File: src/rtl/pc_fetch_unit_pkg.sv
// Shared types and defaults for the instruction-fetch stage.
// Holds the fetch FSM encoding and the {instr,pc} entry shape.
package pc_fetch_unit_pkg;

  localparam int XLEN = 32;
  localparam logic [XLEN-1:0] RESET_PC_DEF = 32'h0000_0000;
  localparam logic [XLEN-1:0] PC_STEP_DEF = 32'd4;

  typedef logic [XLEN-1:0] word_t;

  typedef enum logic [1:0] {
    IDLE,
    ISSUE,
    WAIT,
    DROP
  } fetch_state_t;

  typedef struct packed {
    word_t instr;
    word_t pc;
  } if_entry_t;

  function automatic word_t align_pc(word_t a);
    return {a[XLEN-1:2], 2'b00};
  endfunction

endpackage

File: src/rtl/pc_fetch_unit_if.sv
// Instruction-memory read port: one outstanding request,
// address held until the memory acknowledges.
interface pc_fetch_unit_if;
  import pc_fetch_unit_pkg::*;

  logic  imem_req;
  word_t imem_addr;
  logic  imem_ack;
  word_t imem_rdata;

  modport master (
    output imem_req,
    output imem_addr,
    input  imem_ack,
    input  imem_rdata
  );

  modport slave (
    input  imem_req,
    input  imem_addr,
    output imem_ack,
    output imem_rdata
  );

endinterface

File: src/rtl/fetch_skid_buf.sv
// One-entry {instr,pc} skid buffer behind the fetch output slot.
// Clear wins; a fill on the draining edge reloads the entry.
module fetch_skid_buf
  import pc_fetch_unit_pkg::*;
(
  input  logic      clk,
  input  logic      reset,
  input  logic      fill,
  input  logic      drain,
  input  logic      clear,
  input  if_entry_t din,
  output logic      valid,
  output if_entry_t dout
);

  always_ff @(posedge clk or negedge reset) begin
    if (!reset) begin
      valid <= 1'b0;
      dout  <= '0;
    end else if (clear) begin
      valid <= 1'b0;
    end else if (fill) begin
      valid <= 1'b1;
      dout  <= din;
    end else if (drain) begin
      valid <= 1'b0;
    end
  end

endmodule

File: src/rtl/pc_fetch_unit.sv
// Fetch stage: owns the PC, issues one imem read at a time,
// and presents {instr, pc, pc+4} to the IF/ID registers.
module pc_fetch_unit
  import pc_fetch_unit_pkg::*;
#(
  parameter word_t RESET_PC = RESET_PC_DEF,
  parameter word_t PC_STEP  = PC_STEP_DEF
) (
  input  logic   clk,
  input  logic   reset,
  input  logic   stall_f,
  input  logic   redirect_valid,
  input  word_t  redirect_pc,
  pc_fetch_unit_if.master imem,
  output logic   fetch_valid,
  output word_t  fetch_instr,
  output word_t  fetch_pc,
  output word_t  fetch_pc_inc
);

  fetch_state_t state;
  logic  req_q;
  word_t addr_q;
  word_t pc_q;
  word_t pc_nxt;
  word_t tgt;

  logic ack_v;
  logic consume;
  logic slot_free;
  logic cap;
  logic skid_valid;
  logic skid_fill;
  logic skid_drain;
  logic skid_nxt;
  if_entry_t skid_q;
  if_entry_t new_e;

  assign imem.imem_req  = req_q;
  assign imem.imem_addr = addr_q;

  assign ack_v     = imem.imem_ack & req_q;
  assign consume   = fetch_valid & ~stall_f;
  assign slot_free = ~fetch_valid | consume;
  // Acks in DROP or under a redirect belong to the wrong path.
  assign cap       = ack_v & ~redirect_valid & (state != DROP);

  assign skid_drain = ~redirect_valid & slot_free & skid_valid;
  assign skid_fill  = cap & (~slot_free | skid_valid);
  assign skid_nxt   = ~redirect_valid
                    & (skid_fill | (skid_valid & ~skid_drain));

  assign tgt    = align_pc(redirect_pc);
  assign pc_nxt = redirect_valid ? tgt
                : cap            ? pc_q + PC_STEP
                :                  pc_q;

  assign new_e.instr = imem.imem_rdata;
  assign new_e.pc    = addr_q;

  fetch_skid_buf u_skid (
    .clk   (clk),
    .reset (reset),
    .fill  (skid_fill),
    .drain (skid_drain),
    .clear (redirect_valid),
    .din   (new_e),
    .valid (skid_valid),
    .dout  (skid_q)
  );

  always_ff @(posedge clk or negedge reset) begin
    if (!reset) begin
      state  <= IDLE;
      pc_q   <= RESET_PC;
      req_q  <= 1'b0;
      addr_q <= RESET_PC;
    end else begin
      pc_q <= pc_nxt;
      unique case (state)
        IDLE: state <= ISSUE;
        ISSUE, WAIT: begin
          // An unanswered request keeps its address until acked.
          if (req_q && !ack_v) begin
            state <= redirect_valid ? DROP : WAIT;
          end else begin
            state  <= ISSUE;
            req_q  <= ~skid_nxt;
            addr_q <= pc_nxt;
          end
        end
        DROP: begin
          if (ack_v) begin
            state  <= ISSUE;
            req_q  <= ~skid_nxt;
            addr_q <= pc_nxt;
          end
        end
        default: state <= IDLE;
      endcase
    end
  end

  always_ff @(posedge clk or negedge reset) begin
    if (!reset) begin
      fetch_valid  <= 1'b0;
      fetch_instr  <= '0;
      fetch_pc     <= '0;
      fetch_pc_inc <= '0;
    end else if (redirect_valid) begin
      fetch_valid <= 1'b0;
    end else if (slot_free) begin
      if (skid_valid) begin
        fetch_valid  <= 1'b1;
        fetch_instr  <= skid_q.instr;
        fetch_pc     <= skid_q.pc;
        fetch_pc_inc <= skid_q.pc + PC_STEP;
      end else if (cap) begin
        fetch_valid  <= 1'b1;
        fetch_instr  <= new_e.instr;
        fetch_pc     <= new_e.pc;
        fetch_pc_inc <= new_e.pc + PC_STEP;
      end else begin
        fetch_valid <= 1'b0;
      end
    end
  end

endmodule

File: src/flat_wrapper.sv
// flat-port wrapper written by rule: the top's interface ports become plain ports
module pc_fetch_unit_flat import pc_fetch_unit_pkg::*;
#(
  parameter word_t RESET_PC = RESET_PC_DEF,
  parameter word_t PC_STEP  = PC_STEP_DEF
)
  (clk, reset, stall_f, redirect_valid, redirect_pc, fetch_valid, fetch_instr, fetch_pc, fetch_pc_inc, imem_imem_req, imem_imem_addr, imem_imem_ack, imem_imem_rdata);
  pc_fetch_unit_if imem_i ();
  input  logic clk;
  input  logic reset;
  input  logic stall_f;
  input  logic redirect_valid;
  input  word_t redirect_pc;
  output logic fetch_valid;
  output word_t fetch_instr;
  output word_t fetch_pc;
  output word_t fetch_pc_inc;
  output wire logic [$bits(imem_i.imem_req)-1:0] imem_imem_req;
  output wire logic [$bits(imem_i.imem_addr)-1:0] imem_imem_addr;
  input wire logic [$bits(imem_i.imem_ack)-1:0] imem_imem_ack;
  input wire logic [$bits(imem_i.imem_rdata)-1:0] imem_imem_rdata;
  assign imem_imem_req = imem_i.imem_req;
  assign imem_imem_addr = imem_i.imem_addr;
  assign imem_i.imem_ack = imem_imem_ack;
  assign imem_i.imem_rdata = imem_imem_rdata;
  pc_fetch_unit #(.RESET_PC(RESET_PC), .PC_STEP(PC_STEP)) u_core (.clk(clk), .reset(reset), .stall_f(stall_f), .redirect_valid(redirect_valid), .redirect_pc(redirect_pc), .imem(imem_i), .fetch_valid(fetch_valid), .fetch_instr(fetch_instr), .fetch_pc(fetch_pc), .fetch_pc_inc(fetch_pc_inc));
endmodule
File: config.mk
export PLATFORM = asap7
export DESIGN_NAME = pc_fetch_unit_flat
export DESIGN_NICKNAME = d
export VERILOG_FILES = /design/src/rtl/pc_fetch_unit_pkg.sv /design/src/rtl/pc_fetch_unit_if.sv /design/src/rtl/fetch_skid_buf.sv /design/src/rtl/pc_fetch_unit.sv /design/src/flat_wrapper.sv
export SDC_FILE = /design/constraint.sdc
export NUM_CORES = 1
export LEC_CHECK = 0
export ABC_AREA = 1
export ABC_CLOCK_PERIOD_IN_PS = 630
export BUFFER_PORTS_ARGS = -buffer_cell BUFx2_ASAP7_75t_R
export CAP_MARGIN = 40
export CELL_PAD_IN_SITES_DETAIL_PLACEMENT = 1
export CELL_PAD_IN_SITES_GLOBAL_PLACEMENT = 1
export CORE_ASPECT_RATIO = 1.4
export CORE_MARGIN = 1.5
export CORE_UTILIZATION = 45
export CORNER = BC
export CTS_CLUSTER_SIZE = 12
export DETAILED_ROUTE_END_ITERATION = 10
export PLACE_DENSITY_LB_ADDON = 0.15
export SYNTH_ARGS = -nofsm -noshare
export SYNTH_HDL_FRONTEND = slang
export SYNTH_SLANG_ARGS = --single-unit
export TNS_END_PERCENT = 100
File: constraint.sdc
# times in ps, capacitances in fF
create_clock -name clk -period 630 [get_ports clk]
set_input_delay 63 -clock clk [delete_from_list [all_inputs] [get_ports clk]]
set_output_delay 63 -clock clk [all_outputs]
set_load 1 [all_outputs]
==> results of run 1 <==
==> cells by family (layout without fill, tap and decap cells) <==
kind of cell,Yosys count,in the layout,synth area share
buffers and inverters,282,450,0.0809
and+or+nand+nor,512,512,0.259
xor gates and xnor gates,21,21,0.0183
DFF,227,227,0.466
other,1,227,0.000237
AOI/OAI and AO/OA,324,324,0.175
==> path summary, 6_finish.rpt <==
| check | from | to | slack [ps] | cells after the start |
|---|---|---|---|---|
| worst max register to register | u_core.state[1] | u_core.fetch_pc_inc[23] | 250 | 8 |
| worst min-delay path | reset | u_core.fetch_instr[28] | 3 | 2 |
| min in group clk | imem_imem_rdata[23] | u_core.u_skid.dout[55] | 9 | 2 |
| worst min register to register | u_core.pc_q[0] | u_core.pc_q[0] | 37 | 1 |
| worst max-delay path | u_core.state[1] | u_core.fetch_pc_inc[23] | 250 | 8 |
| max in group asynchronous | reset | u_core.u_skid.dout[44] | 432 | 4 |
==> per-stage QoR <==
step | area [µm²] | power [µW] | cells
6_report | 217 | 2690 | 1937
5_1_grt | 217 | 2800 | 1937
4_1_cts | 217 | 2710 | 1935
3_5_place_dp | 210 | 2190 | 1911
3_3_place_gp | 210 | 2170 | 1911
2_1_floorplan | 194 | 1890 | 1593
==> power groups by stage <==
stage | Sequential, µW | Combinational, µW | Clock, µW
after CTS | 1040 | 1150 | 527
after global routing | 1050 | 1200 | 542
after global placement | 1040 | 1130 | 0
after detailed placement | 1050 | 1140 | 0
after floorplan | 1030 | 862 | 0
final | 1040 | 1130 | 518
==> layer usage <==
layer	part of all wire	vias up	global-route usage
M7	0	-	0
M6	0	0	0
M5	0.023	0	0.0161
M4	0.073	102	0.0196
M3	0.50	493	0.188
M2	0.40	6944	0.208
M1	-	4770	-
==> final cells by class <==
cell class / instances / area, µm² / share of cell area
sequential: 227 / 86.1 / 0.396
multi-input combinational: 857 / 83.5 / 0.385
timing repair buffer: 208 / 15.8 / 0.0729
tie: 227 / 9.93 / 0.0457
inverter: 218 / 9.64 / 0.0444
clock buffer: 24 / 7.01 / 0.0323
tap: 176 / 5.13 / 0.0236
==> cells in the final DEF, fill, tap and decap left out, types with 7 or more instances in the layout <==
master	synthesis	layout
AND2x2	38	38
AND3x1	14	14
AO21x1	199	199
AOI21x1	47	47
BUFx16f	0	21
BUFx2	54	197
DFFASRHQNx1	227	227
INVx1	212	211
INVx2	6	7
NAND2x1	118	118
NAND2x2	10	10
NAND3x1	17	17
NOR2x1	280	279
NOR2x2	9	10
NOR3x1	8	8
OA21x2	10	10
OAI21x1	52	52
OR2x2	9	9
TIEHIx1	1	227
XOR2x2	14	14
==> registers in the layout (all words and copies together) (netlist names) <==
name,cells
u_core.fetch_pc,30
u_core.u_skid.dout,64
u_core.u_skid.valid,1
u_core.imem.imem_addr,32
u_core.fetch_instr,32
u_core.imem.imem_req,1
u_core.state,2
u_core.fetch_valid,1
u_core.pc_q,32
u_core.fetch_pc_inc,32
==> summary.md, run 1 <==
| Metric | Value |
|---|---|
| Setup Buffers After CTS | 0 |
| CTS root buf | BUFx8 |
| Worst hold slack | 2.88 ps |
| Max incr delay on CP | 97 ps |
| Post-CTS Resized | 0 |
| Post-Route WL | 4.05 mm |
| Largest net degree at the start of global routing | 107 |
| Part of the power in registers | 0.386 |
| Vias in the first global route | 11829 |
| Critical path's top delay family | simple AND/OR/NAND/NOR gates |
| GRT overflow | 0 |
| Area grow syn2layout | 17.7% |
| Synthesis Warnings | 1 |
| Peak VDD IR | 3.02 mV |
| Prevailing post-synth register cell | DFFASRHQNx1 |
| Post-synth ARST share | 1.00 |
| Crit path buf inv count | 2 |
| Crit-path max FO | 44 |
| M4 Routed Length | 297 µm |
| CP arrival | 431 ps |
| Vias per cell | 6.35 |
| Cell taking the most area after synthesis | DFFASRHQNx1 |
| Worst-Skew Late Latency | 69 ps |
| Fin Clk Skew | 7.19 ps |
| Synthesized area | 184 µm² |
| Die ar. | 542 µm² |
| Antenna Nets Post-Route | 0 |
| Place WS | 223 ps |
| Synth Area per Inst | 0.135 µm² |
| First-pass DRT Iterations | 3 |
| Ports | 199 |
| Count leader, synth | NOR2x1 |
| CTS tree | built |
| Max Slew Vio Count | 0 |
| MaxCap Viol Count | 0 |
| Register area share after synthesis | 0.466 |
| Status | finished clean |
| CP Capture Type | flip-flop |
| M3 routed WL | 2.03 mm |
| Total global routing track utilization | 0.0889 |
| # diodes | 0 |
| #FFs+latches synth | 227 |
| WL M2 | 1.62 mm |
| Clock power frac | 0.193 |
| Worst setup margin | 250 ps |
| Hold_buf cts | 0 |
| Max_slew headroom | 0.289 |
| Final Hold Viols | 0 |
| Max Freq | 2630 MHz |
| Switching Share | 0.370 |
| Worst Path Required | 680 ps |
| Fill count | 2898 |
| Layout cell share with drive strength beyond 1 | 0.193 |
| # rows | 88 |
| Startpoint types | flip-flop |
| Wire length per cell after detailed routing | 2.09 µm |
| H-tree levels | 1 |
| Detailed-route DRC error count | 0 |
| Post-Route Setup TNS | 0 ps |
| First-pass GRT wire length | 6.36 mm |
| Vias | 12309 |
| Unrepaired setup endpoints after global routing | no |
| Iteration-0 DRC Markers | 229 |
| Critical-path top delay cell | INVx2 |
| Tmin final | 380 ps |
| LEAKAGE | 0.0995 µW |
| Logic gate share of total power | 0.421 |
| HPWL after DPL | 3.03 mm |
| Fin crit share | 0.604 |
| Starting Density | 0.455 |
| Final Setup Violations | 0 |
| Worst-path clk slew | 9 ps |
| Post-synth cell types | 36 |
| Pint | 1690 µW |
| GPL Wtd Cong | 0.538 |
| Die Y-Extent | 27.0 µm |
| PortBufs | 196 |
| Min-delay worst type | in -> async |
| Mapped Cells | 1367 |
| Core area | 405 µm² |
| DIE WIDTH | 20.1 µm |
| Worst path cell trace | NOR2x1, INVx2, NAND2x2, AO21x1, NOR2x2, INVx2, OR4x1, NAND2x1 |
| Cell mode on critical path | INVx2 |
| Longest Clk Path Bufs | 3 |
| NumNets Final | 1830 |
| WS Path Type | reg -> reg |
| Synth top cells by count | NOR2x1 (280), DFFASRHQNx1 (227), INVx1 (212), AO21x1 (199), NAND2x1 (118) |
| Synth top area cells | DFFASRHQNx1 (47%), NOR2x1 (13%), AO21x1 (9.4%), NAND2x1 (5.6%), INVx1 (5.0%) |
| Power per Cell Area | 12400 nW/µm² |
| Util after Layout | 0.535 |
| Sw Pwr | 993 µW |
| Top-area cell type share of the netlist area | 0.466 |
| Worst slew pin tran | 227 ps |
| CTS Buf Count | 22 |
| CTS Sinks | 227 |
Note: power is estimated with default switching activity, not from simulation.
==> inputs of run 2 (changes only) <==
--- a/config.mk
+++ b/config.mk
@@ -6,7 +6,7 @@
 export NUM_CORES = 1
 export LEC_CHECK = 0
 export ABC_AREA = 1
-export ABC_CLOCK_PERIOD_IN_PS = 630
+export ABC_CLOCK_PERIOD_IN_PS = 370
 export BUFFER_PORTS_ARGS = -buffer_cell BUFx2_ASAP7_75t_R
 export CAP_MARGIN = 40
 export CELL_PAD_IN_SITES_DETAIL_PLACEMENT = 1
==> constraint.sdc (replaced) <==
# times in ps, capacitances in fF
create_clock -name clk -period 370 [get_ports clk]
set_input_delay 37 -clock clk [delete_from_list [all_inputs] [get_ports clk]]
set_output_delay 37 -clock clk [all_outputs]
set_load 1 [all_outputs]
==> run 2 against run 1 <==
Net effect:
- sequential cell count is the same
- core utilization grew 2.3 points
- count of clock-buffer cells in the layout is the same
- critical endpoint is now u_core.fetch_pc_inc[31]
- largest cell class unchanged
- highest routed layer unchanged
==> summary.md, run 2 (same netlist as run 1, synthesis figures left out) <==
| Metric | Value |
|---|---|
| Status | finished clean |
| MaxCap Viol Count | 0 (unchanged) |
| # diodes | 0 (unchanged) |
| Fin Clk Skew | 7.00 ps (-0.183 ps) |
| GRT overflow | 0 (unchanged) |
| First-pass GRT wire length | 6.72 mm (+5.5%) |
| Total global routing track utilization | 0.0937 (+0.00477) |
| NumNets Final | 1948 (+6.4%) |
| Clock power frac | 0.191 (-0.002) |
| WS Path Type | reg -> reg |
| # rows | 88 (unchanged) |
| Placed Cells incl. Taps | 1920 (+0.47%) |
| Sw Pwr | 1710 µW (+72%) |
| CP arrival | 341 ps (-89 ps) |
| Wire length per cell after detailed routing | 2.07 µm (-1.1%) |
| Reg2reg end | u_core.fetch_pc_inc[31] |
| CTS Sinks | 227 (unchanged) |
| Layout cell share with drive strength beyond 1 | 0.243 (+0.0507) |
| Setup Buffers After CTS | 0 (unchanged) |
| CTS Buf Count | 22 (unchanged) |
| CTS tree | built |
| Vias in the first global route | 12422 (+5.0%) |
| Detailed-route DRC error count | 0 (unchanged) |
| Place WS | 92.5 ps (-131 ps) |
| Post-CTS Resized | 0 (unchanged) |
| GPL Wtd Cong | 0.537 (-0.24%) |
| R2R setup slack | 79 ps (-171 ps) |
| Final Hold Viols | 0 (unchanged) |
| Fin crit share | 0.788 (+0.184) |
| FF-to-FF Start | u_core.u_skid.valid |
| Antenna Nets Post-Route | 0 (unchanged) |
| M3 routed WL | 2.19 mm (+7.7%) |
| Commonest non-fill, non-tap cell in the layout | BUFx2 |
| Die Y-Extent | 27.0 µm (unchanged) |
| Logic gate share of total power | 0.426 (+0.005) |
| Worst slew pin tran | 170 ps (-57.2 ps) |
| Number of flip-flops in the largest register | 64 (unchanged) |
| Crit-path max FO | 67 (+52%) |
| Design Area, Final | 226 µm² (+4.3%) |
| HPWL after DPL | 3.15 mm (+4.0%) |
| Worst-Skew Late Latency | 69 ps (about the same) |
| Vias per cell | 6.31 (-0.70%) |
| Startpoint types | flip-flop |
| Peak VDD IR | 5.93 mV (+96%) |
| Placed cell area | 211 µm² (+0.68%) |
| Reg2Reg Depth | 9 (+1) |
| Max Slew Vio Count | 0 (unchanged) |
| M4 Routed Length | 313 µm (+5.4%) |
| Die ar. | 542 µm² (unchanged) |
| Longest Clk Path Bufs | 3 (unchanged) |
| Unrepaired setup endpoints after global routing | no |
| CP Capture Type | flip-flop |
| DIE WIDTH | 20.1 µm (unchanged) |
| PortBufs | 196 (unchanged) |
| Tmin final | 291 ps (-88.8 ps) |
| First-pass DRT Iterations | 3 (unchanged) |
| Largest net degree at the start of global routing | 79 (-26%) |
| Pint | 2910 µW (+72%) |
| Worst setup margin | 78.6 ps (-171 ps) |
| Ports | 199 (unchanged) |
| Worst-path clk slew | 10 ps (about the same) |
| Post-Route Setup TNS | 0 ps (unchanged) |
| Largest Register | u_core.u_skid.dout |
| Starting Density | 0.455 (unchanged) |
| LEAKAGE | 0.106 µW (+6.8%) |
| Hold_buf cts | 110 (+110) |
| Vias | 12967 (+5.3%) |
| Min-delay worst type | in -> async |
| Worst Path Required | 420 ps (-260 ps) |
| Final Setup Violations | 0 (unchanged) |
| H-tree levels | 1 (unchanged) |
| CTS root buf | BUFx8 |
| Worst hold slack | 0.0590 ps (-2.82 ps) |
| Power per Cell Area | 20400 nW/µm² (+65%) |
| Commonest non-fill, non-tap cells in the layout | BUFx2 (306), NOR2x1 (279), DFFASRHQNx1 (227), TIEHIx1 (227), INVx1 (211) |
| Post-Route WL | 4.24 mm (+4.9%) |
| Core area | 405 µm² (unchanged) |
| Switching Share | 0.371 (+0.000981) |
| Max_slew headroom | 0.468 (+0.179) |
| Area grow syn2layout | 22.8% |
| Cell Count, Final, Fillers Out | 2055 (+6.1%) |
| Max Freq | 3430 MHz (+30%) |
| WL M2 | 1.64 mm (+1.1%) |
| Part of the power in registers | 0.382 (-0.004) |
| Iteration-0 DRC Markers | 295 (+29%) |
[run 2: worst max path at each step]
stage	startpoint	endpoint	slack (ps)	cells past startpoint
floorplan	u_core.u_skid.valid	u_core.fetch_pc_inc[31]	145	10
global placement	u_core.u_skid.valid	u_core.fetch_pc_inc[25]	96	12
detailed placement	u_core.u_skid.valid	u_core.fetch_pc_inc[25]	92	11
CTS	u_core.u_skid.valid	u_core.fetch_pc_inc[21]	85	10
global route	u_core.u_skid.valid	u_core.fetch_pc_inc[26]	70	10
finish	u_core.u_skid.valid	u_core.fetch_pc_inc[31]	79	9
[run 2: cell type report]
class | instances | area (µm²)
Timing Repair Buffer | 326 | 25.2
Clock buffer | 24 | 7.01
Multi-Input combinational cell | 857 | 83.5
Tie cell | 227 | 9.93
Sequential cell | 227 | 86.1
Tap cell | 176 | 5.13
Fill cell | 3009 | 179
Inverter | 218 | 9.64
[run 2: critical path: stages, from the launching register on]
cell	delay [ps]
DFFASRHQNx1	42
BUFx6f	35
NAND2x1	34
OAI21x1	24
NAND2x1	24
NOR2x2	18
NAND3x1	14
NOR3x1	19
AND2x2	21
OAI21x1	8
[run 2: layer usage]
metal / GRT usage / vias up / part of all wire
M2: 0.215 / 7315 / 0.39
M6: 0 / 0 / 0
M5: 0.0164 / 0 / 0.023
M3: 0.202 / 544 / 0.52
M7: 0 / - / 0
M4: 0.0208 / 101 / 0.074
M1: - / 5007 / -
[run 2: per-stage QoR]
step	total power [µW]	utilization
2_1_floorplan	3220	-
3_3_place_gp	3690	0.519
3_5_place_dp	3730	0.521
4_1_cts	4650	0.558
5_1_grt	4800	0.559
6_report	4620	0.559
[run 2: power by group through the flow]
stage	Sequential, µW	Clock [µW]	Combinational, µW
2_1_floorplan	1750	0	1470
6_report	1770	883	1970
3_3_place_gp	1770	0	1920
4_1_cts	1770	896	1980
5_1_grt	1790	926	2090
3_5_place_dp	1780	0	1950
==> inputs of run 3 (changes only) <==
--- a/config.mk
+++ b/config.mk
@@ -6,14 +6,14 @@
 export NUM_CORES = 1
 export LEC_CHECK = 0
 export ABC_AREA = 1
-export ABC_CLOCK_PERIOD_IN_PS = 370
+export ABC_CLOCK_PERIOD_IN_PS = 240
 export BUFFER_PORTS_ARGS = -buffer_cell BUFx2_ASAP7_75t_R
 export CAP_MARGIN = 40
 export CELL_PAD_IN_SITES_DETAIL_PLACEMENT = 1
 export CELL_PAD_IN_SITES_GLOBAL_PLACEMENT = 1
 export CORE_ASPECT_RATIO = 1.4
 export CORE_MARGIN = 1.5
-export CORE_UTILIZATION = 45
+export CORE_UTILIZATION = 42
 export CORNER = BC
 export CTS_CLUSTER_SIZE = 12
 export DETAILED_ROUTE_END_ITERATION = 10
==> constraint.sdc (replaced) <==
# times in ps, capacitances in fF
create_clock -name clk -period 240 [get_ports clk]
set_input_delay 24 -clock clk [delete_from_list [all_inputs] [get_ports clk]]
set_output_delay 24 -clock clk [all_outputs]
set_load 1 [all_outputs]
==> run 3 against run 2 <==
Net effect:
- the flow now finishes with violations (negative setup slack)
- sequential cell count unchanged
- clock power increased by 54%
- sequential power grew 54%
- register-to-register slack got worse by 81 ps
- final cell count rose by 8.1%
- core utilization hardly changed
- count of clock-buffer cells in the layout did not move
- global-route usage shrank 0.059 points
- sequential share of layout area decreased by 2.5 points
- largest power group unchanged
==> summary.md, run 3 (same netlist as run 1, synthesis figures left out) <==
| Metric | Value |
|---|---|
| Status | finished, violations left |
| Failing checks | negative setup slack |
| Detailed-route DRC error count | 0 (unchanged) |
| Number of flip-flops in the largest register | 64 (unchanged) |
| # diodes | 0 (unchanged) |
| Post-Route WL | 4.53 mm (+6.7%) |
| Starting Density | 0.425 (-0.0298) |
| Largest net degree at the start of global routing | 63 (-20%) |
| Unrepaired setup endpoints after global routing | yes |
| M4 Routed Length | 334 µm (+6.7%) |
| Antenna Nets Post-Route | 0 (unchanged) |
| Tmin final | 242 ps (-49.1 ps) |
| H-tree levels | 1 (unchanged) |
| Core area | 434 µm² (+7.0%) |
| Design Area, Final | 242 µm² (+7.0%) |
| PortBufs | 196 (unchanged) |
| LEAKAGE | 0.123 µW (+16%) |
| M3 routed WL | 2.42 mm (+11%) |
| Worst setup margin | -2.38 ps (-80.9 ps) |
| Cell Count, Final, Fillers Out | 2221 (+8.1%) |
| # rows | 91 (+3.4%) |
| Vias per cell | 6.19 (-1.9%) |
| Worst path cell trace | BUFx6f, BUFx4f, OAI21x1, INVx2, NAND2x1, NOR2x2, NAND2x2, NOR2x2, NAND2x2, NAND2x1, OAI21x1 |
| Largest Register | u_core.u_skid.dout |
| Pint | 4770 µW (+64%) |
| Critical-path top delay cell | DFFASRHQNx1 |
| WL M2 | 1.67 mm (+1.6%) |
| Total power | 7520 µW (+63%) |
| Worst slew pin tran | 174 ps (+3.87 ps) |
| Area grow syn2layout | 31.4% |
| Peak VDD IR | 8.95 mV (+51%) |
| CTS Buf Count | 22 (unchanged) |
| Clock power frac | 0.181 (-0.010) |
| Startpoint types | flip-flop |
| Commonest non-fill, non-tap cells in the layout | BUFx2 (373), NOR2x1 (277), DFFASRHQNx1 (227), TIEHIx1 (227), INVx1 (208) |
| Sw Pwr | 2760 µW (+61%) |
| Switching Share | 0.366 (-0.00418) |
| MaxCap Viol Count | 0 (unchanged) |
| Fin crit share | 1.01 (+0.222) |
| Max Freq | 4130 MHz (+20%) |
| DIE WIDTH | 20.7 µm (+3.0%) |
| Placed Cells incl. Taps | 1986 (+3.4%) |
| Max incr delay on CP | 47 ps (+6 ps) |
| Commonest non-fill, non-tap cell in the layout | BUFx2 |
| HPWL after DPL | 3.30 mm (+4.7%) |
| Util after Layout | 0.559 (about the same) |
| Wire length per cell after detailed routing | 2.04 µm (-1.2%) |
| First-pass GRT wire length | 7.02 mm (+4.6%) |
| Layout cell share with drive strength beyond 1 | 0.313 (+0.0702) |
| Final Hold Viols | 0 (unchanged) |
| Final Setup Violations | 3 (+3) |
| Min-Delay Endpoint | u_core.pc_q[26] |
| FF-to-FF Start | u_core.u_skid.valid |
| Reg2Reg Depth | 11 (+2) |
| Ports | 199 (unchanged) |
| CTS root buf | BUFx8 |
| Fin Clk Skew | 6.15 ps (-0.851 ps) |
| Vias in the first global route | 13165 (+6.0%) |
| Max Slew Vio Count | 0 (unchanged) |
| CP Capture Type | flip-flop |
| Worst-path clk slew | 9 ps (about the same) |
| Hold path start | redirect_pc[26] |
| Power per Cell Area | 31000 nW/µm² (+52%) |
| Die Y-Extent | 27.8 µm (+3.1%) |
| Die ar. | 576 µm² (+6.2%) |
| Iteration-0 DRC Markers | 198 (-33%) |
| First-pass DRT Iterations | 3 (unchanged) |
| Total global routing track utilization | 0.0931 (-0.000586) |
| Logic gate share of total power | 0.456 (+0.030) |
| Max_slew headroom | 0.456 (-0.0121) |
| Worst-Skew Late Latency | 69 ps (about the same) |
| Vias | 13754 (+6.1%) |
| CTS Sinks | 227 (unchanged) |
| NumNets Final | 2108 (+8.2%) |
| Placed cell area | 217 µm² (+2.8%) |
| Crit-path max FO | 7 (-90%) |
| GPL Wtd Cong | 0.539 (+0.43%) |
| CP arrival | 293 ps (-48 ps) |
| Longest Clk Path Bufs | 3 (unchanged) |
| R2R setup slack | -2 ps (-81 ps) |
| Reg2reg end | u_core.fetch_pc_inc[27] |
| WS Path Type | reg -> reg |
| GRT overflow | 0 (unchanged) |
| Hold Crit Depth | 6 |
| Worst hold slack | 4.40 ps (+4.34 ps) |
| Min-delay worst type | in -> reg |
| Part of the power in registers | 0.363 (-0.019) |
| CTS tree | built |
| Worst Path Required | 291 ps (-129 ps) |
[run 3: layout make-up]
cell class | count | area (µm²)
Tie cell | 227 | 9.93
Clock buffer | 24 | 7.01
Sequential cell | 227 | 86.1
Timing Repair Buffer | 485 | 39.6
Tap cell | 182 | 5.31
Multi-Input combinational cell | 858 | 84.7
Inverter | 218 | 9.72
Fill cell | 3237 | 192
[run 3: repair_timing]
| action | in CTS | in global routing |
|---|---|---|
| hold endpoints to repair | 182 | 0 |
| setup buffers | 1 | 28 |
| gates resized for setup | 4 | 38 |
| setup endpoints to repair | 9 | 50 |
| cloned | 0 | 4 |
| hold buffers | 177 | 0 |
| pin swaps | 3 | 44 |
[run 3: power by group through the flow]
stage          Combinational, µW  Clock (µW)  Sequential, µW
6_report                    3430        1360            2730
5_1_grt                     3620        1430            2760
4_1_cts                     3320        1380            2730
3_5_place_dp                3160           0            2750
3_3_place_gp                3120           0            2740
2_1_floorplan               2260           0            2700
[run 3: worst max-delay path by stage]
stage | start | to | depth (start not counted)
floorplan | u_core.u_skid.valid | u_core.fetch_pc_inc[31] | 10
global placement | u_core.u_skid.valid | u_core.fetch_pc_inc[25] | 11
detailed placement | u_core.u_skid.valid | u_core.fetch_pc_inc[25] | 11
CTS | u_core.u_skid.valid | u_core.fetch_pc_inc[23] | 10
global route | u_core.u_skid.valid | u_core.fetch_pc_inc[27] | 11
finish | u_core.u_skid.valid | u_core.fetch_pc_inc[27] | 11
[run 3: metal layers]
| layer | vias up | track usage | share of wire |
|---|---|---|---|
| M1 | 5329 | - | - |
| M2 | 7753 | 0.204 | 0.37 |
| M3 | 565 | 0.211 | 0.54 |
| M4 | 107 | 0.0189 | 0.074 |
| M5 | 0 | 0.0157 | 0.023 |
| M6 | 0 | 0 | 0 |
| M7 | - | 0 | 0 |
[run 3: worst max-delay path: cells and delay by family (launching register included)]
kind	cells	cell delay, ps
simple gates	6	99
buf+inv	3	49
flops	1	47
compound gates	2	24
[run 3: per-stage QoR]
step,TNS (ps),worst slack [ps]
6_report,-3.01,-2.38
5_1_grt,-85.7,-10.0
4_1_cts,-2.35,-1.47
3_5_place_dp,0,1.78
3_3_place_gp,0,2.70
2_1_floorplan,0,15.2
